The PDK used here is ASAP7 with modified .lib files: the timing, capacitance and power values were changed, while the .lef, .gds and wire RC files are unchanged. All results below are for the modified .lib, and differ from what the original PDK gives.

--- src/rtl/mem_port_arbiter.sv ---
// Arbitrates NCH pipeline requesters onto one need_to_work/work_done memory port,
// with fixed or round-robin priority, per-channel hold/done and a BUSY timeout.
module mem_port_arbiter #(
  parameter int NCH     = 2,
  parameter int AW      = 18,
  parameter int DW      = 16,
  parameter int RR_MODE = 0,
  parameter int TIMEOUT = 255
) (
  input  logic              clk,
  input  logic              rst,
  input  logic [NCH-1:0]    ch_req,
  input  logic [NCH-1:0]    ch_wr,
  input  logic [NCH*AW-1:0] ch_addr,
  input  logic [NCH*DW-1:0] ch_wdata,
  output logic [NCH-1:0]    ch_hold,
  output logic [NCH-1:0]    ch_done,
  output logic [NCH-1:0]    ch_err,
  output logic [DW-1:0]     ch_rdata,
  output logic              mem_need_to_work,
  output logic              mem_rd,
  output logic              mem_wr,
  output logic [AW-1:0]     mem_addr,
  output logic [DW-1:0]     mem_value,
  input  logic              mem_work_done,
  input  logic [DW-1:0]     mem_result,
  output logic [1:0]        dbg_state
);

  localparam int IW = $clog2(NCH);

  typedef enum logic [1:0] {
    S_IDLE = 2'd0,
    S_BUSY = 2'd1,
    S_DONE = 2'd2
  } state_t;

  state_t          state_q, state_d;
  logic [IW-1:0]   gnt_q, gnt_d;
  logic [IW-1:0]   rr_ptr_q, rr_ptr_d;
  logic            wr_q, wr_d;
  logic [AW-1:0]   addr_q, addr_d;
  logic [DW-1:0]   wdata_q, wdata_d;
  logic [31:0]     cnt_q, cnt_d;
  logic            err_q, err_d;
  logic [DW-1:0]   rdata_q, rdata_d;

  logic [IW-1:0]   win;
  logic [IW-1:0]   idx_c;
  logic            found;

  // Channel index reached by stepping 'off' places from 'base', wrapping at NCH.
  function automatic logic [IW-1:0] scan_idx(input logic [IW-1:0] base, input int off);
    int s;
    s = (int'(base) + off) % NCH;
    return IW'(s);
  endfunction

  // Fixed priority is the same scan anchored at channel 0.
  always_comb begin
    win   = '0;
    idx_c = '0;
    found = 1'b0;
    for (int off = 0; off < NCH; off++) begin
      idx_c = scan_idx((RR_MODE != 0) ? rr_ptr_q : '0, off);
      if (!found && ch_req[idx_c]) begin
        found = 1'b1;
        win   = idx_c;
      end
    end
  end

  always_comb begin
    state_d  = state_q;
    gnt_d    = gnt_q;
    rr_ptr_d = rr_ptr_q;
    wr_d     = wr_q;
    addr_d   = addr_q;
    wdata_d  = wdata_q;
    cnt_d    = cnt_q;
    err_d    = err_q;
    rdata_d  = rdata_q;
    case (state_q)
      S_IDLE: begin
        if (|ch_req) begin
          gnt_d   = win;
          wr_d    = ch_wr[win];
          addr_d  = ch_addr[int'(win)*AW +: AW];
          wdata_d = ch_wdata[int'(win)*DW +: DW];
          cnt_d   = '0;
          state_d = S_BUSY;
        end
      end
      S_BUSY: begin
        cnt_d = cnt_q + 32'd1;
        // Completion wins over a timeout landing in the same cycle.
        if (mem_work_done) begin
          if (!wr_q) rdata_d = mem_result;
          err_d   = 1'b0;
          state_d = S_DONE;
        end else if (TIMEOUT != 0 && cnt_q == 32'(TIMEOUT - 1)) begin
          err_d   = 1'b1;
          state_d = S_DONE;
        end
      end
      S_DONE: begin
        state_d = S_IDLE;
        if (RR_MODE != 0) rr_ptr_d = scan_idx(gnt_q, 1);
      end
      default: state_d = S_IDLE;
    endcase
  end

  always_ff @(posedge clk or posedge rst) begin
    if (rst) begin
      state_q  <= S_IDLE;
      gnt_q    <= '0;
      rr_ptr_q <= '0;
      wr_q     <= 1'b0;
      addr_q   <= '0;
      wdata_q  <= '0;
      cnt_q    <= '0;
      err_q    <= 1'b0;
      rdata_q  <= '0;
    end else begin
      state_q  <= state_d;
      gnt_q    <= gnt_d;
      rr_ptr_q <= rr_ptr_d;
      wr_q     <= wr_d;
      addr_q   <= addr_d;
      wdata_q  <= wdata_d;
      cnt_q    <= cnt_d;
      err_q    <= err_d;
      rdata_q  <= rdata_d;
    end
  end

  // Downstream outputs decode straight from state so reset clears them without a clock.
  always_comb begin
    mem_need_to_work = (state_q == S_BUSY);
    mem_rd           = (state_q == S_BUSY) & ~wr_q;
    mem_wr           = (state_q == S_BUSY) & wr_q;
    mem_addr         = (state_q == S_BUSY) ? addr_q : '0;
    mem_value        = (state_q == S_BUSY) ? wdata_q : '0;
    ch_done          = '0;
    ch_err           = '0;
    if (state_q == S_DONE) begin
      ch_done[gnt_q] = 1'b1;
      ch_err[gnt_q]  = err_q;
    end
  end

  assign ch_hold   = ch_req & ~ch_done;
  assign ch_rdata  = rdata_q;
  assign dbg_state = state_q;

endmodule

--- config.mk ---
export PLATFORM = asap7
export DESIGN_NAME = mem_port_arbiter
export DESIGN_NICKNAME = d
export VERILOG_FILES = /design/src/rtl/mem_port_arbiter.sv
export SDC_FILE = /design/constraint.sdc
export NUM_CORES = 1
export LEC_CHECK = 0
export BC_NLDM_LIB_FILES = /design/modified/asap7sc7p5t_AO_RVT_FF_nldm_211120.lib /design/modified/asap7sc7p5t_INVBUF_RVT_FF_nldm_220122.lib /design/modified/asap7sc7p5t_OA_RVT_FF_nldm_211120.lib /design/modified/asap7sc7p5t_SIMPLE_RVT_FF_nldm_211120.lib /design/modified/asap7sc7p5t_SEQ_RVT_FF_nldm_220123.lib
export BUFFER_PORTS_ARGS = -buffer_cell BUFx2_ASAP7_75t_R
export CORE_UTILIZATION = 50
export CORNER = BC
export DETAILED_ROUTE_END_ITERATION = 8
export GPL_ROUTABILITY_DRIVEN = 0
export PLACE_DENSITY_LB_ADDON = 0.08
export SETUP_SLACK_MARGIN = 2.0
export SLEW_MARGIN = 20
export SYNTH_ARGS = -nofsm -noshare
export SYNTH_HDL_FRONTEND = slang
export SYNTH_SLANG_ARGS = --single-unit
--- constraint.sdc ---
# times in ps, capacitances in fF
create_clock -name clk -period 420 [get_ports clk]
set_input_delay 0 -clock clk [delete_from_list [all_inputs] [get_ports clk]]
set_output_delay 0 -clock clk [all_outputs]
set_load 1 [all_outputs]
--- asap7_excerpts/config.mk ---
# Excerpt of asap7/config.mk
# A value set with ?= is a default, which the design's own settings replace.
export DONT_USE_CELLS          = *x1p*_ASAP7* *xp*_ASAP7*
export DONT_USE_CELLS          += SDF* ICG*
export IO_PLACER_H             ?= M4
export IO_PLACER_V             ?= M5
export PLACE_DENSITY ?= 0.60
export MIN_ROUTING_LAYER       ?= M2
export MIN_CLK_ROUTING_LAYER   ?= M4
export MAX_ROUTING_LAYER       ?= M7
--- asap7_excerpts/tech.lef ---
# Excerpt of asap7/lef/asap7_tech_1x_201209.lef
LAYER M1
  TYPE ROUTING ;
  DIRECTION VERTICAL ;
  PITCH 0.036 ;
  WIDTH 0.018 ;
END M1
LAYER M2
  TYPE ROUTING ;
  DIRECTION HORIZONTAL ;
  WIDTH 0.018 ;
  PITCH 0.045 0.036 ;
END M2
LAYER M3
  TYPE ROUTING ;
  DIRECTION VERTICAL ;
  PITCH 0.036 ;
  WIDTH 0.018 ;
END M3
LAYER M4
  TYPE ROUTING ;
  DIRECTION HORIZONTAL ;
  PITCH 0.048 ;
  WIDTH 0.024 ;
END M4
LAYER M5
  TYPE ROUTING ;
  DIRECTION VERTICAL ;
  PITCH 0.048 ;
  WIDTH 0.024 ;
END M5
LAYER M6
  TYPE ROUTING ;
  DIRECTION HORIZONTAL ;
  PITCH 0.064 ;
  WIDTH 0.032 ;
END M6
LAYER M7
  TYPE ROUTING ;
  DIRECTION VERTICAL ;
  PITCH 0.064 ;
  WIDTH 0.032 ;
  TYPE ROUTING ;
  DIRECTION VERTICAL ;
END M7
# Excerpt of asap7/lef/asap7sc7p5t_28_R_1x_220121a.lef
SITE asap7sc7p5t
  CLASS CORE ;
  SIZE 0.054 BY 0.270 ;
END asap7sc7p5t
--- asap7_excerpts/setRC.tcl ---
# Excerpt of asap7/setRC.tcl
# kohm/um and fF/um, for estimates until the routed wires are extracted.
set_layer_rc -layer M2 -resistance 4.62311E-02 -capacitance 1.84542E-01
set_layer_rc -layer M3 -resistance 3.63251E-02 -capacitance 1.53955E-01
set_layer_rc -layer M4 -resistance 2.03083E-02 -capacitance 1.89434E-01
set_layer_rc -layer M5 -resistance 1.93005E-02 -capacitance 1.71593E-01
set_layer_rc -layer M6 -resistance 1.18619E-02 -capacitance 1.76146E-01
set_layer_rc -layer M7 -resistance 1.25311E-02 -capacitance 1.47030E-01
set_wire_rc -signal -resistance 3.23151E-02 -capacitance 1.73323E-01
set_wire_rc -clock -resistance 5.13971E-02 -capacitance 1.44549E-01
--- asap7_excerpts/modified/cells.lib ---
/* modified .lib (not the original values) */
/* An excerpt, not the whole library; the values are the modified ones that the flow read. It holds,
   for a selection of cell families, the type with the most total area after synthesis of the first
   run. It also covers part of the worst setup path after layout of the first run. Some of that
   path's arcs have their delay table, with only the index points near the path's slews and loads.
   Where several tables fit an arc's edges, the slowest sets its delay; tables that set no delay on
   this path are left out. The other tables are samples, cut to their first index points. All files
   have the units and conditions of the first. Other cells, attributes and tables are omitted. */
/* /design/modified/asap7sc7p5t_AO_RVT_FF_nldm_211120.lib (modified) */
library (asap7sc7p5t_AO_RVT_FF_nldm_211120) {
  delay_model : table_lookup;
  capacitive_load_unit (1,ff);
  leakage_power_unit : "1pW";
  time_unit : "1ps";
  voltage_unit : "1V";
  nom_voltage : 0.77;
  lu_table_template (delay_template_7x7_x1) {
    variable_1 : input_net_transition;
    variable_2 : total_output_net_capacitance;
  }
  power_lut_template (power_template_7x7_x1) {
    variable_1 : input_transition_time;
    variable_2 : total_output_net_capacitance;
  }
  cell (AO21x1_ASAP7_75t_R) {
    area : 0.08748;
    leakage_power () {
      value : 45.9285;
    }
    pin (Y) {
      direction : output;
      function : "(A1 * A2) + (B)";
      timing () {
        related_pin : "B";
        timing_sense : positive_unate;
        timing_type : combinational;
        when : "(!A1 * A2)";
        cell_fall (delay_template_7x7_x1) {
          index_1 ("10, 20, 40");
          index_2 ("0.72, 1.44");
          values ( \
            "24.7951, 28.1595", \
            "28.0115, 31.4094", \
            "32.9783, 36.506" \
          );
        }
      }
      internal_power () {
        related_pin : "B";
        when : "(!A1 * !A2)";
        rise_power (power_template_7x7_x1) {
          index_1 ("5, 10");
          index_2 ("0.72, 1.44");
          values ( \
            "0.153212, 0.16042", \
            "0.145856, 0.151787" \
          );
        }
      }
    }
    pin (A1) {
      direction : input;
      capacitance : 0.496006;
    }
    pin (A2) {
      direction : input;
      capacitance : 0.507338;
    }
    pin (B) {
      direction : input;
      capacitance : 0.50757;
    }
  }
}
/* /design/modified/asap7sc7p5t_INVBUF_RVT_FF_nldm_220122.lib (modified) */
library (asap7sc7p5t_INVBUF_RVT_FF_nldm_211120) {
  lu_table_template (delay_template_7x7_x1) {
    variable_1 : input_net_transition;
    variable_2 : total_output_net_capacitance;
  }
  cell (BUFx2_ASAP7_75t_R) {
    area : 0.0729;
    leakage_power () {
      value : 53.0569;
    }
    pin (Y) {
      direction : output;
      function : "A";
    }
    pin (A) {
      direction : input;
      capacitance : 0.41547;
    }
  }
  cell (BUFx3_ASAP7_75t_R) {
    area : 0.08748;
    pin (Y) {
      direction : output;
      function : "A";
      timing () {
        related_pin : "A";
        timing_sense : positive_unate;
        timing_type : combinational;
        cell_fall (delay_template_7x7_x1) {
          index_1 ("20, 40");
          index_2 ("2.88, 5.76, 11.52");
          values ( \
            "33.636, 38.5767, 47.3353", \
            "42.2122, 47.3721, 56.303" \
          );
        }
      }
    }
    pin (A) {
      direction : input;
      capacitance : 0.499329;
    }
  }
  cell (INVx1_ASAP7_75t_R) {
    area : 0.04374;
    leakage_power () {
      value : 14.025;
    }
    pin (Y) {
      direction : output;
      function : "!A";
      timing () {
        related_pin : "A";
        timing_sense : negative_unate;
        timing_type : combinational;
        cell_rise (delay_template_7x7_x1) {
          index_1 ("5, 10");
          index_2 ("0.72, 1.44");
          values ( \
            "9.11207, 12.5768", \
            "11.7051, 15.5272" \
          );
        }
      }
    }
    pin (A) {
      direction : input;
      capacitance : 0.608507;
    }
  }
}
/* /design/modified/asap7sc7p5t_OA_RVT_FF_nldm_211120.lib (modified) */
library (asap7sc7p5t_OA_RVT_FF_nldm_211120) {
  lu_table_template (delay_template_7x7_x1) {
    variable_1 : input_net_transition;
    variable_2 : total_output_net_capacitance;
  }
  power_lut_template (power_template_7x7_x1) {
    variable_1 : input_transition_time;
    variable_2 : total_output_net_capacitance;
  }
  cell (OA211x2_ASAP7_75t_R) {
    area : 0.11664;
    pin (Y) {
      direction : output;
      function : "(A1 * B * C) + (A2 * B * C)";
      timing () {
        related_pin : "A1";
        timing_sense : positive_unate;
        timing_type : combinational;
        cell_fall (delay_template_7x7_x1) {
          index_1 ("20, 40, 80, 160");
          index_2 ("1.44, 2.88");
          values ( \
            "29.8786, 33.1322", \
            "34.6678, 37.9843", \
            "42.0411, 45.4999", \
            "53.2707, 56.965" \
          );
        }
      }
    }
    pin (A1) {
      direction : input;
      capacitance : 0.492461;
    }
    pin (A2) {
      direction : input;
      capacitance : 0.519081;
    }
    pin (B) {
      direction : input;
      capacitance : 0.397685;
    }
    pin (C) {
      direction : input;
      capacitance : 0.407008;
    }
  }
  cell (OA21x2_ASAP7_75t_R) {
    area : 0.10206;
    leakage_power () {
      value : 53.2769;
    }
    pin (Y) {
      direction : output;
      function : "(A1 * B) + (A2 * B)";
      internal_power () {
        related_pin : "B";
        when : "(!A1 * A2)";
        rise_power (power_template_7x7_x1) {
          index_1 ("5, 10");
          index_2 ("1.44, 2.88");
          values ( \
            "0.33165, 0.346998", \
            "0.322638, 0.336968" \
          );
        }
      }
    }
    pin (A1) {
      direction : input;
      capacitance : 0.562705;
    }
    pin (A2) {
      direction : input;
      capacitance : 0.590126;
    }
    pin (B) {
      direction : input;
      capacitance : 0.579052;
    }
  }
}
/* /design/modified/asap7sc7p5t_SIMPLE_RVT_FF_nldm_211120.lib (modified) */
library (asap7sc7p5t_SIMPLE_RVT_FF_nldm_250407) {
  lu_table_template (delay_template_7x7) {
    variable_1 : input_net_transition;
    variable_2 : total_output_net_capacitance;
  }
  cell (AND3x1_ASAP7_75t_R) {
    area : 0.08748;
    cell_leakage_power : 42.5583;
    leakage_power () {
      value : 42.5583;
    }
    pin (Y) {
      direction : output;
      function : "(A * B * C)";
      timing () {
        related_pin : "A";
        timing_sense : positive_unate;
        timing_type : combinational;
        cell_rise (delay_template_7x7) {
          index_1 ("5, 10, 20");
          index_2 ("0.72, 1.44, 2.88");
          values ( \
            "25.8154, 30.011, 37.1754", \
            "27.8734, 32.0458, 39.199", \
            "31.953, 36.1472, 43.323" \
          );
        }
      }
    }
    pin (A) {
      direction : input;
      capacitance : 0.437726;
    }
    pin (B) {
      direction : input;
      capacitance : 0.410339;
    }
    pin (C) {
      direction : input;
      capacitance : 0.432429;
    }
  }
  cell (NAND2x1_ASAP7_75t_R) {
    area : 0.08748;
    cell_leakage_power : 55.4973;
    leakage_power () {
      value : 55.4973;
    }
    pin (Y) {
      direction : output;
      function : "(!A) + (!B)";
      timing () {
        related_pin : "A";
        timing_sense : negative_unate;
        timing_type : combinational;
        cell_rise (delay_template_7x7) {
          index_1 ("5, 10, 20");
          index_2 ("0.72, 1.44");
          values ( \
            "7.83249, 9.85477", \
            "9.48792, 11.5223", \
            "12.4172, 14.8378" \
          );
        }
      }
    }
    pin (A) {
      direction : input;
      capacitance : 1.08977;
    }
    pin (B) {
      direction : input;
      capacitance : 1.09136;
    }
  }
  cell (NOR2x1_ASAP7_75t_R) {
    area : 0.08748;
    cell_leakage_power : 19.2666;
    leakage_power () {
      value : 19.2666;
    }
    pin (Y) {
      direction : output;
      function : "(!A * !B)";
      timing () {
        related_pin : "A";
        timing_sense : negative_unate;
        timing_type : combinational;
        cell_rise (delay_template_7x7) {
          index_1 ("5, 10");
          index_2 ("0.72, 1.44, 2.88");
          values ( \
            "8.10003, 10.3552, 14.766", \
            "9.55497, 11.8821, 16.315" \
          );
        }
      }
    }
    pin (A) {
      direction : input;
      capacitance : 1.01318;
    }
    pin (B) {
      direction : input;
      capacitance : 1.0269;
    }
  }
  cell (OR3x1_ASAP7_75t_R) {
    area : 0.08748;
    cell_leakage_power : 40.0437;
    leakage_power () {
      value : 40.0437;
    }
    pin (Y) {
      direction : output;
      function : "(A) + (B) + (C)";
      timing () {
        related_pin : "A";
        timing_sense : positive_unate;
        timing_type : combinational;
        cell_fall (delay_template_7x7) {
          index_1 ("20, 40, 80");
          index_2 ("1.44, 2.88, 5.76");
          values ( \
            "44.3371, 52.0047, 65.3128", \
            "52.5105, 60.3756, 73.9534", \
            "64.5275, 72.4486, 86.0803" \
          );
        }
      }
    }
    pin (A) {
      direction : input;
      capacitance : 0.529493;
    }
    pin (B) {
      direction : input;
      capacitance : 0.496681;
    }
    pin (C) {
      direction : input;
      capacitance : 0.523477;
    }
  }
  cell (OR5x1_ASAP7_75t_R) {
    area : 0.11664;
    pin (Y) {
      direction : output;
      function : "(A) + (B) + (C) + (D) + (E)";
      timing () {
        related_pin : "B";
        timing_sense : positive_unate;
        timing_type : combinational;
        cell_fall (delay_template_7x7) {
          index_1 ("10, 20, 40, 80");
          index_2 ("1.44, 2.88, 5.76");
          values ( \
            "57.1423, 66.4195, 81.7063", \
            "60.8735, 70.1251, 85.4442", \
            "68.2472, 77.5741, 92.9389", \
            "79.5843, 89.1715, 104.866" \
          );
        }
      }
    }
    pin (A) {
      direction : input;
      capacitance : 0.459545;
    }
    pin (B) {
      direction : input;
      capacitance : 0.423207;
    }
    pin (C) {
      direction : input;
      capacitance : 0.421584;
    }
    pin (D) {
      direction : input;
      capacitance : 0.421913;
    }
    pin (E) {
      direction : input;
      capacitance : 0.454936;
    }
  }
  cell (OR5x2_ASAP7_75t_R) {
    area : 0.13122;
    pin (Y) {
      direction : output;
      function : "(A) + (B) + (C) + (D) + (E)";
      timing () {
        related_pin : "E";
        timing_sense : positive_unate;
        timing_type : combinational;
        cell_fall (delay_template_7x7) {
          index_1 ("20, 40, 80");
          index_2 ("1.44, 2.88, 5.76");
          values ( \
            "73.9237, 80.3695, 90.6754", \
            "78.338, 84.7692, 95.078", \
            "84.5026, 91.0858, 101.555" \
          );
        }
      }
    }
    pin (A) {
      direction : input;
      capacitance : 0.459483;
    }
    pin (B) {
      direction : input;
      capacitance : 0.42326;
    }
    pin (C) {
      direction : input;
      capacitance : 0.421649;
    }
    pin (D) {
      direction : input;
      capacitance : 0.421548;
    }
    pin (E) {
      direction : input;
      capacitance : 0.455546;
    }
  }
  cell (TIEHIx1_ASAP7_75t_R) {
    area : 0.04374;
    cell_leakage_power : 0.518908;
    leakage_power () {
      value : 0.518908;
    }
    pin (H) {
      direction : output;
      function : "1";
    }
  }
}
/* /design/modified/asap7sc7p5t_SEQ_RVT_FF_nldm_220123.lib (modified) */
library (asap7sc7p5t_SEQ_RVT_FF_nldm_220123) {
  lu_table_template (delay_template_7x7) {
    variable_1 : input_net_transition;
    variable_2 : total_output_net_capacitance;
  }
  power_lut_template (passive_power_template_7x1) {
    variable_1 : input_transition_time;
  }
  cell (DFFASRHQNx1_ASAP7_75t_R) {
    area : 0.37908;
    leakage_power () {
      value : 83.8952;
    }
    pin (QN) {
      direction : output;
      function : "IQN";
      timing () {
        related_pin : "CLK";
        timing_sense : non_unate;
        timing_type : rising_edge;
        cell_fall (delay_template_7x7) {
          index_1 ("20, 40");
          index_2 ("0.72, 1.44, 2.88, 5.76");
          values ( \
            "52.2967, 57.3106, 65.4068, 77.7344", \
            "57.6088, 62.6185, 70.703, 83.0405" \
          );
        }
      }
    }
    pin (CLK) {
      direction : input;
      capacitance : 0.447805;
      internal_power () {
        when : "(!D * !RESETN * !SETN * !QN)";
        rise_power (passive_power_template_7x1) {
          index_1 ("5, 10");
          values ( \
            "0.404745, 0.398889" \
          );
        }
      }
    }
    pin (D) {
      direction : input;
      capacitance : 0.554852;
    }
    pin (RESETN) {
      direction : input;
      capacitance : 0.714589;
    }
    pin (SETN) {
      direction : input;
      capacitance : 1.03637;
    }
    ff (IQN,IQNN) {
      clear : "!SETN";
      clocked_on : "CLK";
      next_state : "!D";
      preset : "!RESETN";
    }
  }
}
(results with the modified .lib)
* After elaboration in Yosys (flattened, before gate mapping)
Cells that the tools add are included.
** Storage, ports and cells
- Register bits after elaboration :: 87
- Bits in latches :: 0
- Memories :: 0
- Word-level logic and storage cells :: 56
- Input bits :: 91
- Memory bits (read-only) :: 0
- Memory bits (writable) :: 0
** Cells by class
- $mul :: 1
- Eq/ne operators :: 5
- Bitwise logic cells :: 6
- Shifts and indexed selects :: 2
- Mux-type cells :: 18
- Reductions and logical operators :: 12
- Add/sub/neg operators :: 1
- Divide/modulo/power cells :: 0
- Order comparisons :: 3
** Operator list (count)
- 32-bit case mux with 2 select lines :: 1
- 36-bit by 7-bit variable part select with 18-bit output :: 1
- 32-bit by 1-bit adder with 32-bit output, second input constant :: 1
- 32-bit by 8-bit equality test with 1-bit output, second input constant :: 1
- 32-bit 2-to-1 mux :: 1
- 32-bit by 6-bit variable part select with 16-bit output :: 1
- 18-bit 2-to-1 mux :: 1
- 16-bit 2-to-1 mux :: 1
- 2-bit 2-to-1 mux :: 5
- 2-bit AND reduction :: 4
- 1-bit 2-to-1 mux :: 7
- 1-bit by 4-bit multiplier with 5-bit output, second input constant :: 1
- 2-bit AND :: 2
- 1-bit by 2-bit less-than comparator with 1-bit output, second input constant :: 2
- 2-bit case mux with 2 select lines :: 1
- 2-bit nonzero test :: 2
- 3-bit by 1-bit != test with 1-bit output, second input constant :: 1
- 3-bit AND reduction :: 1
- 1-bit AND :: 2
- 2-bit by 1-bit equality test with 1-bit output, second input constant :: 1
- 2-bit equality test, second input constant :: 1
- 1-bit logical AND :: 2
- 2-bit zero test :: 1
- 2-bit != test, second input constant :: 1
- 6 further kinds :: 6

* Depth between registers and ports, before layout
Gate-level depths: netlist of the first run.
- Depth after elaboration :: 7
- Mapped depth :: 8
- Gate-level depth less buffers :: 6

* Least setup slack after synthesis of the first run
OpenSTA, ideal clock, no wires.
- Kind :: reg2reg
- Start :: register cnt_q[3]
- End :: register cnt_q[29]
- Data required time :: 412.1 ps
- Stages on the path, launching flop included :: 7
- Setup slack :: 49.6 ps
- Buffers on the path :: 1
- Setup time :: 7.9 ps
- Data arrival time :: 362.5 ps
- Cells stage by stage :: DFFASRHQNx1 OR3x1 OR5x2 BUFx6f OR5x1 OA211x2 AO21x2
** On the way
- Cells in the longest elaborated chain, start to end :: 2
** RTL lines
- start: declaration :: RTL line 44 : logic [31:0] cnt_q, cnt_d;
- start signal: assignment :: RTL line 132 : cnt_q <= cnt_d;
- 32-bit by 1-bit adder with 32-bit output :: RTL line 95 : cnt_d = cnt_q + 32'd1;
- 32-bit case mux with 2 select lines :: RTL line 83 : case (state_q)
Every way passes these cells.
A chain may end at the register's enable or synchronous reset.

* Worst setup path after layout of the first run
- Start :: register cnt_q[2]
- End :: register cnt_q[26]
Same word-level chain as after synthesis.

* The excerpt's cells in the synthesized netlist of the first run
** Instances and area
- DFFASRHQNx1 :: count 87, total area 32.980 µm²
- AO21x1 :: count 79, total area 6.911 µm²
- OA21x2 :: count 53, total area 5.409 µm²
- NOR2x1 :: count 55, total area 4.811 µm²
- AND3x1 :: count 48, total area 4.199 µm²
- NAND2x1 :: count 38, total area 3.324 µm²
- BUFx2 :: count 38, total area 2.770 µm²
- INVx1 :: count 61, total area 2.668 µm²
- OA211x2 :: count 17, total area 1.983 µm²
- OR3x1 :: count 17, total area 1.487 µm²
- OR5x1 :: count 8, total area 0.933 µm²
- BUFx3 :: count 4, total area 0.350 µm²
- OR5x2 :: count 1, total area 0.131 µm²
- TIEHIx1 :: count 1, total area 0.044 µm²
- types not in the excerpt (15) :: count 47, total area 5.132 µm²
- all cells :: count 554, total area 73.133 µm²

* Cell delays on the worst setup path of the routed design of the first run
Loads are pin plus wire capacitance. Wire resistance can move a delay away from a plain table lookup.
** Start of the path
- Kind :: reg2reg
- Launch clock arrival :: 88.0 ps
** Arcs
- DFFASRHQNx1 :: pins CLK->QN, edges rise->fall, input wire delay 0.0 ps, slew at the input 33.1 ps, load capacitance 2.19 fF, arc delay 64.9 ps
- OR3x1 :: pins A->Y, edges fall->fall, input wire delay 0.1 ps, slew at the input 30.2 ps, load capacitance 2.32 fF, arc delay 53.1 ps
- OR5x2 :: pins E->Y, edges fall->fall, input wire delay 0.2 ps, slew at the input 30.9 ps, load capacitance 3.56 fF, arc delay 85.0 ps
- BUFx3 :: pins A->Y, edges fall->fall, input wire delay 0.3 ps, slew at the input 36.8 ps, load capacitance 8.64 fF, arc delay 49.9 ps
- OR5x1 :: pins B->Y, edges fall->fall, input wire delay 1.3 ps, slew at the input 34.9 ps, load capacitance 2.88 fF, arc delay 75.5 ps
- OA211x2 :: pins A1->Y, edges fall->fall, input wire delay 0.3 ps, slew at the input 41.9 ps, load capacitance 0.56 fF, arc delay 33.0 ps
- AO21x1 :: pins B->Y, edges fall->fall, input wire delay 0.0 ps, slew at the input 14.8 ps, load capacitance 0.60 fF, arc delay 25.8 ps
** At the end point
- Data arrival time :: 477.7 ps
- Data required time :: 504.4 ps
- Setup slack :: 26.7 ps

(results with the modified .lib)
==> run metrics, run 1 <==
Hold WC Path Type in2async; H-tree lvl count 3; leading cell types in the layout, fill and taps excluded BUFx2, DFFASRHQNx1, TIEHIx1; largest net degree at the start of global routing 61; slowest CP cell OR5x2; core area 143 µm²; DR WL M3 905 µm; Die H 14.1 µm; Critical Path RT 504 ps; clk_skew 4.60 ps; CTS clk-pin slew, worst paths 33 ps; io pins 152; critical path capture point cnt_q[26]$_DFFE_PP0P_; Placement Cell Area 88.3 µm²; register bit total from synthesis 87; Slew Limit Fails 0; crit end category flop; Yosys cell types 29; Largest stage delay, worst path 85 ps; post-synthesis xor/xnor area fraction 0%; CP bufs+invs 1; instance count on the critical path 6; Yosys Warn Count 1; post-synthesis compound-gate area fraction 21.9%; most common cell after layout, fill and taps aside BUFx2; Mapped Area 73.1 µm²; Final setup violation count 0; die area 199 µm²; M4 wire length 219 µm; top cell family by delay on the critical path simple AND/OR/NAND/NOR gates; R2R depth 6; Hold Violations, Final 0; number of inserted diodes 0; Reg2Reg Setup Slack 27 ps; Max clock buf depth 2; WL per Instance 1.67 µm; Worst Setup Start Kind flop; LEAKAGE 29.6 nW; drt total wl 1790 µm; first-pass GRT wire length 2840 µm; number of DRC markers in iteration 0 239; Seq/Total Area, Yosys 45.1%; Synth Flop Type DFFASRHQNx1; dpl hpwl 1130 µm; Setup Fix Bufs, Post-CTS 0; post-synthesis simple-gate area fraction 24.6%; share of layout cells above drive strength 1 48.7%; WS Path Type reg2reg; RR Startpoint cnt_q[2]$_DFFE_PP0P_; number of buffers created by CTS 9; Root Driver BUFx4; Routed Antenna Nets 0; Arrival @ worst endpoint 478 ps; critical path fanouts, max 11; fin crit period 393 ps; DRC viols 0; mean post-synth cell area 0.132 µm²; max_cap viols 0; DRT Pass-1 Iters 4; die width 14.1 µm; Global Route Usage Sum 10.9%; total grt overflow 0; Avg Vias per Cell 6.28; # clock sinks 87; reg-to-reg critical path endpoint cnt_q[26]$_DFFE_PP0P_; CTS tree done; Slew @ Worst Pin 187 ps; Row Count 44; Tcrit/Tclk final 93.6%; post-route cell area 106 µm²; worst vdd ir 4.43 mV; M2 wire length 604 µm; cell area power density 15300 nW/µm²; f_max 2540 MHz; Async SR Flop Fraction 100%; crit path launch cnt_q[2]$_DFFE_PP0P_; Fin Setup TNS 0 ps; Area Growth Syn to Fin 44.5%; number of port buffers 151; initial core utilization 51.1%; worst-path cell chain OR3x1, OR5x2, BUFx3, OR5x1, OA211x2, AO21x1; Syn Inst Count 554; Adder-Cell Fraction of Synth Area 0%; largest family of logic cells by synthesized area simple AND/OR/NAND/NOR gates; Worst-Skew Late Latency 88 ps; status finished clean; RSZ-0062 raised after global routing false; Worst slew margin 41.5%; nets@finish 1074; via count 6757; vias in the first global route 6362
## metal layers
metal	share of wire (%)	up-vias	global-route usage, %
M3	51	444	21.9
M7	0	-	0
M1	-	2639	-
M4	12	89	5.63
M5	3.5	0	3.42
M2	34	3585	22.7
M6	0	0	0
## worst min-delay path by stage
stage	from	depth (start not counted)	to	slack (ps)
2_1_floorplan	mem_result[0]	1	ch_rdata[0]$_DFFE_PP0P_	5
3_3_place_gp	mem_result[10]	2	ch_rdata[10]$_DFFE_PP0P_	26
3_5_place_dp	mem_result[10]	2	ch_rdata[10]$_DFFE_PP0P_	26
4_1_cts	ch_wdata[2]	3	wdata_q[2]$_DFFE_PP0P_	-47
5_1_grt	ch_addr[34]	6	addr_q[16]$_DFFE_PP0P_	1
6_report	rst	4	addr_q[4]$_DFFE_PP0P_	4
## cell families after synthesis
| kind of cell | Yosys count |
|---|---|
| other | 1 |
| buffers and inverters | 106 |
| DFF | 87 |
| and+or+nand+nor | 197 |
| AOI/OAI and AO/OA | 163 |
## report_power, final
group	switching (W)	internal [W]	total, W
clock	0.0000949	0.000109	0.000204
combinational	0.000283	0.000550	0.000833
sequential	0.0000724	0.000508	0.000581
## Yosys cell counts, drive strengths merged, types with 8 or more instances
library cell | number | area, µm²
AND3 | 48 | 4.20
AO21 | 81 | 7.12
BUF | 44 | 3.38
DFFASRHQN | 87 | 33.0
INV | 62 | 2.74
NAND2 | 38 | 3.32
NOR2 | 55 | 4.81
OA21 | 53 | 5.41
OA211 | 17 | 1.98
OR3 | 18 | 1.62
OR4 | 8 | 0.831
OR5 | 9 | 1.06
## layout make-up
class | instances | area (µm²)
fillers | 674 | 37.4
well taps | 88 | 2.57
clock buffers | 14 | 1.65
multi-input cells | 360 | 34.0
repair buffers | 376 | 27.8
tie cells | 87 | 3.81
flip-flops and latches | 87 | 33.0
clock inverters | 2 | 0.131
inverters | 62 | 2.77
## per-stage QoR
step           utilization, %  setup WS [ps]  hold WS [ps]  instances  power (W)
6_report                 73.9           26.7          3.71       1076    0.00162
5_1_grt                  73.9           19.6          1.47       1076    0.00167
4_1_cts                  71.9           4.37         -47.4       1038    0.00160
3_5_place_dp             61.8           35.7          25.8        847    0.00127
3_3_place_gp             61.8           40.7          25.7        847    0.00126
2_1_floorplan               -           49.6          4.63        640    0.00110
## worst min-delay path, cell delays in order
cell and delay [ps]:
BUFx2 19, BUFx2 23, BUFx2 26, INVx3 66
## registers in the layout, indices dropped and copies added, names as in the netlist
| register | cells |
|---|---|
| ch_rdata | 16 |
| wdata_q | 16 |
| cnt_q | 32 |
| err_q | 1 |
| wr_q | 1 |
| gnt_q | 1 |
| addr_q | 18 |
| dbg_state | 2 |
## repair_timing
action / in CTS / in global routing
hold endpoints to repair: 109 / 77
setup endpoints to repair: 3 / 34
gates resized for setup: 1 / 3
hold buffers: 175 / 38
Power figures use the tool's default switching activity.
==> inputs of run 2 (changes only) <==
Settings changed: CORE_UTILIZATION 50 to 43, PLACE_DENSITY from default to 0.79, PLACE_DENSITY_LB_ADDON 0.08 to default.
(results with the modified .lib)
==> run metrics, run 2 (synthesis results as in run 1) <==
status finished, violations left; violated checks negative hold slack; dpl hpwl 1150 µm; final critical-path setup slack 17.8 ps; drt total wl 1860 µm; leading cell types in the layout, fill and taps excluded BUFx2, DFFASRHQNx1, TIEHIx1; Global Route Usage Sum 9.57%; largest net degree at the start of global routing 61; fin crit period 402 ps; DR WL M3 936 µm; Row Count 48; CTS clk-pin slew, worst paths 31 ps; die width 15.0 µm; via count 6738; number of port buffers 151; Avg Vias per Cell 6.22; Slew @ Worst Pin 210 ps; biggest regs cnt_q: 32 flops, addr_q: 18 flops; crit end category flop; Largest Register cnt_q; Worst-Skew Late Latency 88 ps; Largest stage delay, worst path 110 ps; Area Growth Syn to Fin 44.6%; f_max 2490 MHz; vias in the first global route 6343; Fin Setup TNS 0 ps; H-tree lvl count 3; Max clock buf depth 2; share of layout cells above drive strength 1 48.6%; number of inserted diodes 0; CTS tree done; initial core utilization 43.4%; WS Path Type reg2reg; first-pass GRT wire length 2890 µm; slowest CP cell OR5x1; LEAKAGE 29.4 nW; RSZ-0062 raised after global routing false; max reg flops 32; WL per Instance 1.71 µm; max_cap viols 0; M2 wire length 594 µm; Setup WS pre-CTS 24.0 ps; post-CTS sizing 0; Root Driver BUFx4; # clock sinks 87; DRC viols 0; total grt overflow 0; core area 169 µm²; clk_skew 5.40 ps; Tcrit/Tclk final 95.8%; nets@finish 1074; Arrival @ worst endpoint 486 ps; Worst Setup Start Kind flop; number of DRC markers in iteration 0 218; critical path fanouts, max 10; number of buffers created by CTS 9; die area 226 µm²; fill count 800; Final setup violation count 0; worst-path cell chain OR3x1, OR5x2, OR5x1, OA211x2, AO21x1; M4 wire length 265 µm; Die H 15.0 µm; worst vdd ir 4.46 mV; hold_ws -1.73 ps; Worst slew margin 34.5%; DRT Pass-1 Iters 4; most common cell after layout, fill and taps aside BUFx2; fin util 62.7%; Hold WC Path Type in2async; cell area power density 15200 nW/µm²; Critical Path RT 504 ps; Hold Violations, Final 3; io pins 152; Slew Limit Fails 0; Routed Antenna Nets 0
==> run 2: cell types whose count changed in the layout (fill, tap and decap cells not counted) <==
cell / before / now
INVx2: 1 / 0
BUFx3: 9 / 8
BUFx6f: 8 / 5
BUFx4: 9 / 10
INVx5: 0 / 3
==> run 2: critical path: cells and delay by family, from the launching register on <==
family	cells	cell delay (ps)
AND/OR/NAND/NOR	3	257
AO/OA/AOI/OAI	2	76
flip-flops	1	65
==> run 2: path summary, 6_finish.rpt <==
path / startpoint / to / slack (ps) / cells after the start
worst max-delay path: cnt_q[2]$_DFFE_PP0P_ / cnt_q[17]$_DFFE_PP0P_ / 18 / 5
worst min-delay path: rst / addr_q[2]$_DFFE_PP0P_ / -2 / 4
worst max register to register: cnt_q[2]$_DFFE_PP0P_ / cnt_q[17]$_DFFE_PP0P_ / 18 / 5
worst min register to register: cnt_q[2]$_DFFE_PP0P_ / cnt_q[2]$_DFFE_PP0P_ / 54 / 1
max in group asynchronous: rst / cnt_q[27]$_DFFE_PP0P_ / 273 / 5
min in group clk: ch_wdata[27] / wdata_q[11]$_DFFE_PP0P_ / 10 / 6
==> run 2: report_power, final <==
group | switching [W] | internal (W) | leakage (nW)
clock | 0.0000991 | 0.0000844 | 0.670
combinational | 0.000287 | 0.000554 | 24.4
sequential | 0.0000730 | 0.000508 | 4.36
total | 0.000459 | 0.00115 | 29.4
==> run 2: layer usage <==
metal  vias to the layer above  global-route usage [%]  part of all wire (%)
M1                        2638                       -                     -
M2                        3533                    20.0                    32
M3                         475                    19.4                    50
M4                          92                    5.06                    14
M5                           0                    2.41                   3.2
M6                           0                       0                     0
M7                           -                       0                     0
==> run 2: metrics by stage <==
step / std cells / hold slack, ps / instance area [µm²] / power, W
floorplan: 640 / 4.63 / 76.9 / 0.00110
global placement: 855 / 25.7 / 88.7 / 0.00127
detailed placement: 855 / 25.9 / 88.7 / 0.00127
CTS: 1045 / -47.5 / 103 / 0.00158
global route: 1083 / 0.0639 / 106 / 0.00166
finish: 1083 / -1.73 / 106 / 0.00161
==> run 2: cell type report <==
class	count	area (µm²)	area share [%]
inverter	62	2.77	2.62
clock buffer	11	1.17	1.10
timing repair buffer	376	27.8	26.3
clock inverter	4	0.379	0.358
sequential	87	33.0	31.2
tie	87	3.81	3.60
tap	96	2.80	2.65
multi-input combinational	360	34.0	32.2
==> run 2: repair_timing <==
item | CTS | global route
setup buffers | 0 | 0
endpoints found under the hold margin | 111 | 80
hold buffers | 175 | 38
==> inputs of run 3 (changes only) <==
Settings changed: ABC_AREA from default to 1, PLACE_DENSITY 0.79 to 0.78.
(results with the modified .lib)
==> run metrics, run 3 <==
status finished clean; instance count on the critical path 5; slowest CP cell DFFASRHQNx1; largest family of logic cells by synthesized area simple AND/OR/NAND/NOR gates; WS Path Type reg2out; Adder-Cell Fraction of Synth Area 0%; post-route cell area 122 µm²; synth cell count leaders NOR2x1, DFFASRHQNx1, NAND2x1; die area 253 µm²; DRC viols 0; CTS tree done; Avg Vias per Cell 6.30; clock network power share 10.9%; share of layout cells above drive strength 1 45.2%; die width 15.9 µm; clk_skew 6.53 ps; worst-path cell chain INVx2, NAND2x2, BUFx6f, NOR2x1, BUFx2; RSZ-0062 raised after global routing false; Seq/Total Area, Yosys 39.6%; Root Driver BUFx4; number of inserted diodes 0; Async SR Flop Fraction 100%; Worst slew margin 27.4%; DRT Pass-1 Iters 4; H-tree lvl count 3; via count 7864; top cell family by delay on the critical path buffers and inverters; Slew Limit Fails 0; number of buffers created by CTS 9; Max clock buf depth 2; drt total wl 2460 µm; Syn Inst Count 624; R2R depth 7; Synth top area share 39.6%; Hold WC Path Type in2reg; most frequent cell after synthesis NOR2x1; hold_ws 5.63 ps; post-synthesis xor/xnor area fraction 0.385%; Critical Path RT 420 ps; Worst-Skew Late Latency 91 ps; final critical-path setup slack 35.5 ps; Worst Setup Start Kind flop; nets@finish 1233; worst vdd ir 5.45 mV; Fin Setup TNS 0 ps; largest area contributor in the netlist DFFASRHQNx1; core area 191 µm²; Slew @ Worst Pin 232 ps; critical path fanouts, max 25; Arrival @ worst endpoint 385 ps; initial core utilization 43.5%; CTS clk-pin slew, worst paths 34 ps; register bit total from synthesis 87; LEAKAGE 32.1 nW; Synth Flop Type DFFASRHQNx1; CP bufs+invs 3; Tcrit/Tclk final 91.6%; post-CTS sizing 0; number of port buffers 151; WL per Instance 1.97 µm; post-route insts no fill 1249; dpl hpwl 1290 µm; Final setup violation count 0; leading cell types in the layout, fill and taps excluded BUFx2, NOR2x1, DFFASRHQNx1, TIEHIx1, NAND2x1; # clock sinks 87; Mapped Area 83.2 µm²; Row Count 51; mean post-synth cell area 0.133 µm²; most common cell after layout, fill and taps aside BUFx2; Comb pwr share 54.5%; sequential fraction of design power 34.6%; Global Route Usage Sum 9.49%; Yosys Warn Count 1; first-pass GRT wire length 3070 µm; Die H 15.9 µm; max_cap viols 0; dpl cells 921; fin crit period 385 ps; vias in the first global route 6534; Sw Pwr 0.000596 W; Largest stage delay, worst path 84 ps; Routed Antenna Nets 0; hold depth 6; Largest Register cnt_q; post-synthesis compound-gate area fraction 19.0%; largest net degree at the start of global routing 63; Int Power 0.00113 W; f_max 2600 MHz; post-synthesis simple-gate area fraction 31.3%; max reg flops 32; Hold Violations, Final 0; biggest regs cnt_q: 32 flops, addr_q: 18 flops; cell area power density 14200 nW/µm²; total grt overflow 0; Sw Share 34.6%; Placement Cell Area 97.3 µm²; io pins 152; crit end category output port; Area Growth Syn to Fin 46.2%; Setup WS pre-CTS 97.7 ps; number of DRC markers in iteration 0 146; ranking of synthesized cells by area DFFASRHQNx1, NOR2x1, NAND2x1; Yosys cell types 28
run 3: cell types whose count changed after synthesis, moves of 40 or more:
cell     previous run  this run
NOR2x1             55       152
AO21x1             79        20
OA21x2             53         1
OAI21x1             7        59
AND3x1             48         5
NAND2x1            38        81
OAI22x1             0        40
run 3: timing repair:
action                                  4_1_cts  5_1_grt
setup buffers                                 0        0
endpoints found under the setup margin        0        0
hold buffers                                188      124
endpoints found under the hold margin       131      126
run 3: per-stage QoR:
step	util, %	power (W)
2_1_floorplan	-	0.00113
3_3_place_gp	50.9	0.00128
3_5_place_dp	50.9	0.00129
4_1_cts	58.9	0.00161
5_1_grt	63.6	0.00176
6_report	63.6	0.00172
run 3: final timing paths:
kind                                           endpoint                      from  slack, ps
worst min register to register     cnt_q[1]$_DFFE_PP0P_      cnt_q[1]$_DFFE_PP0P_         58
worst min-delay path                  err_q$_DFFE_PP0P_             mem_work_done          6
min in group asynchronous       ch_rdata[5]$_DFFE_PP0P_                       rst         11
max in group asynchronous        wdata_q[8]$_DFFE_PP0P_                       rst        271
worst max register to register  wdata_q[11]$_DFFE_PP0P_  dbg_state[1]$_DFFE_PP0P_         37
worst max-delay path                             mem_wr  dbg_state[0]$_DFFE_PP0P_         35
run 3: cell families (layout without fill, tap and decap cells):
| family | after synthesis | after routing |
|---|---|---|
| simple gates | 276 | 276 |
| xor+xnor | 2 | 2 |
| compound gates | 132 | 132 |
| flops | 87 | 87 |
| buf+inv | 126 | 563 |
| other cells | 1 | 87 |
run 3: cell type report:
class	count	area, µm²
Sequential cell	87	33.0
Multi-Input combinational cell	410	42.2
Fill cell	814	69.5
Inverter	78	3.60
Tap cell	102	2.97
Clock inverter	5	0.379
Clock buffer	11	1.17
Tie cell	87	3.81
Timing Repair Buffer	469	34.5
run 3: worst register-to-register path: stages (launching register included):
cell and delay [ps]:
DFFASRHQNx1 84, NAND2x1 23, NOR2x2 35, BUFx3 106, OAI21x1 31, BUFx2 39, OAI22x1 12, BUFx2 36
run 3: power groups by stage:
stage / clock, W / sequential, W / combinational, W
floorplan: 0 / 0.000582 / 0.000553
global placement: 0 / 0.000598 / 0.000683
detailed placement: 0 / 0.000597 / 0.000688
CTS: 0.000187 / 0.000588 / 0.000840
global route: 0.000196 / 0.000602 / 0.000963
finish: 0.000188 / 0.000597 / 0.000939
run 3: routing by layer:
| metal | up-vias | part of all wire [%] | global-route usage (%) | routed length, µm |
|---|---|---|---|---|
| M7 | - | 0.081 | 0 | 2 |
| M6 | 2 | 0 | 0 | 0 |
| M1 | 2896 | - | - | - |
| M4 | 122 | 11 | 4.56 | 273 |
| M5 | 2 | 4.6 | 2.01 | 114 |
| M3 | 664 | 55 | 20.2 | 1350 |
| M2 | 4178 | 29 | 19.4 | 726 |
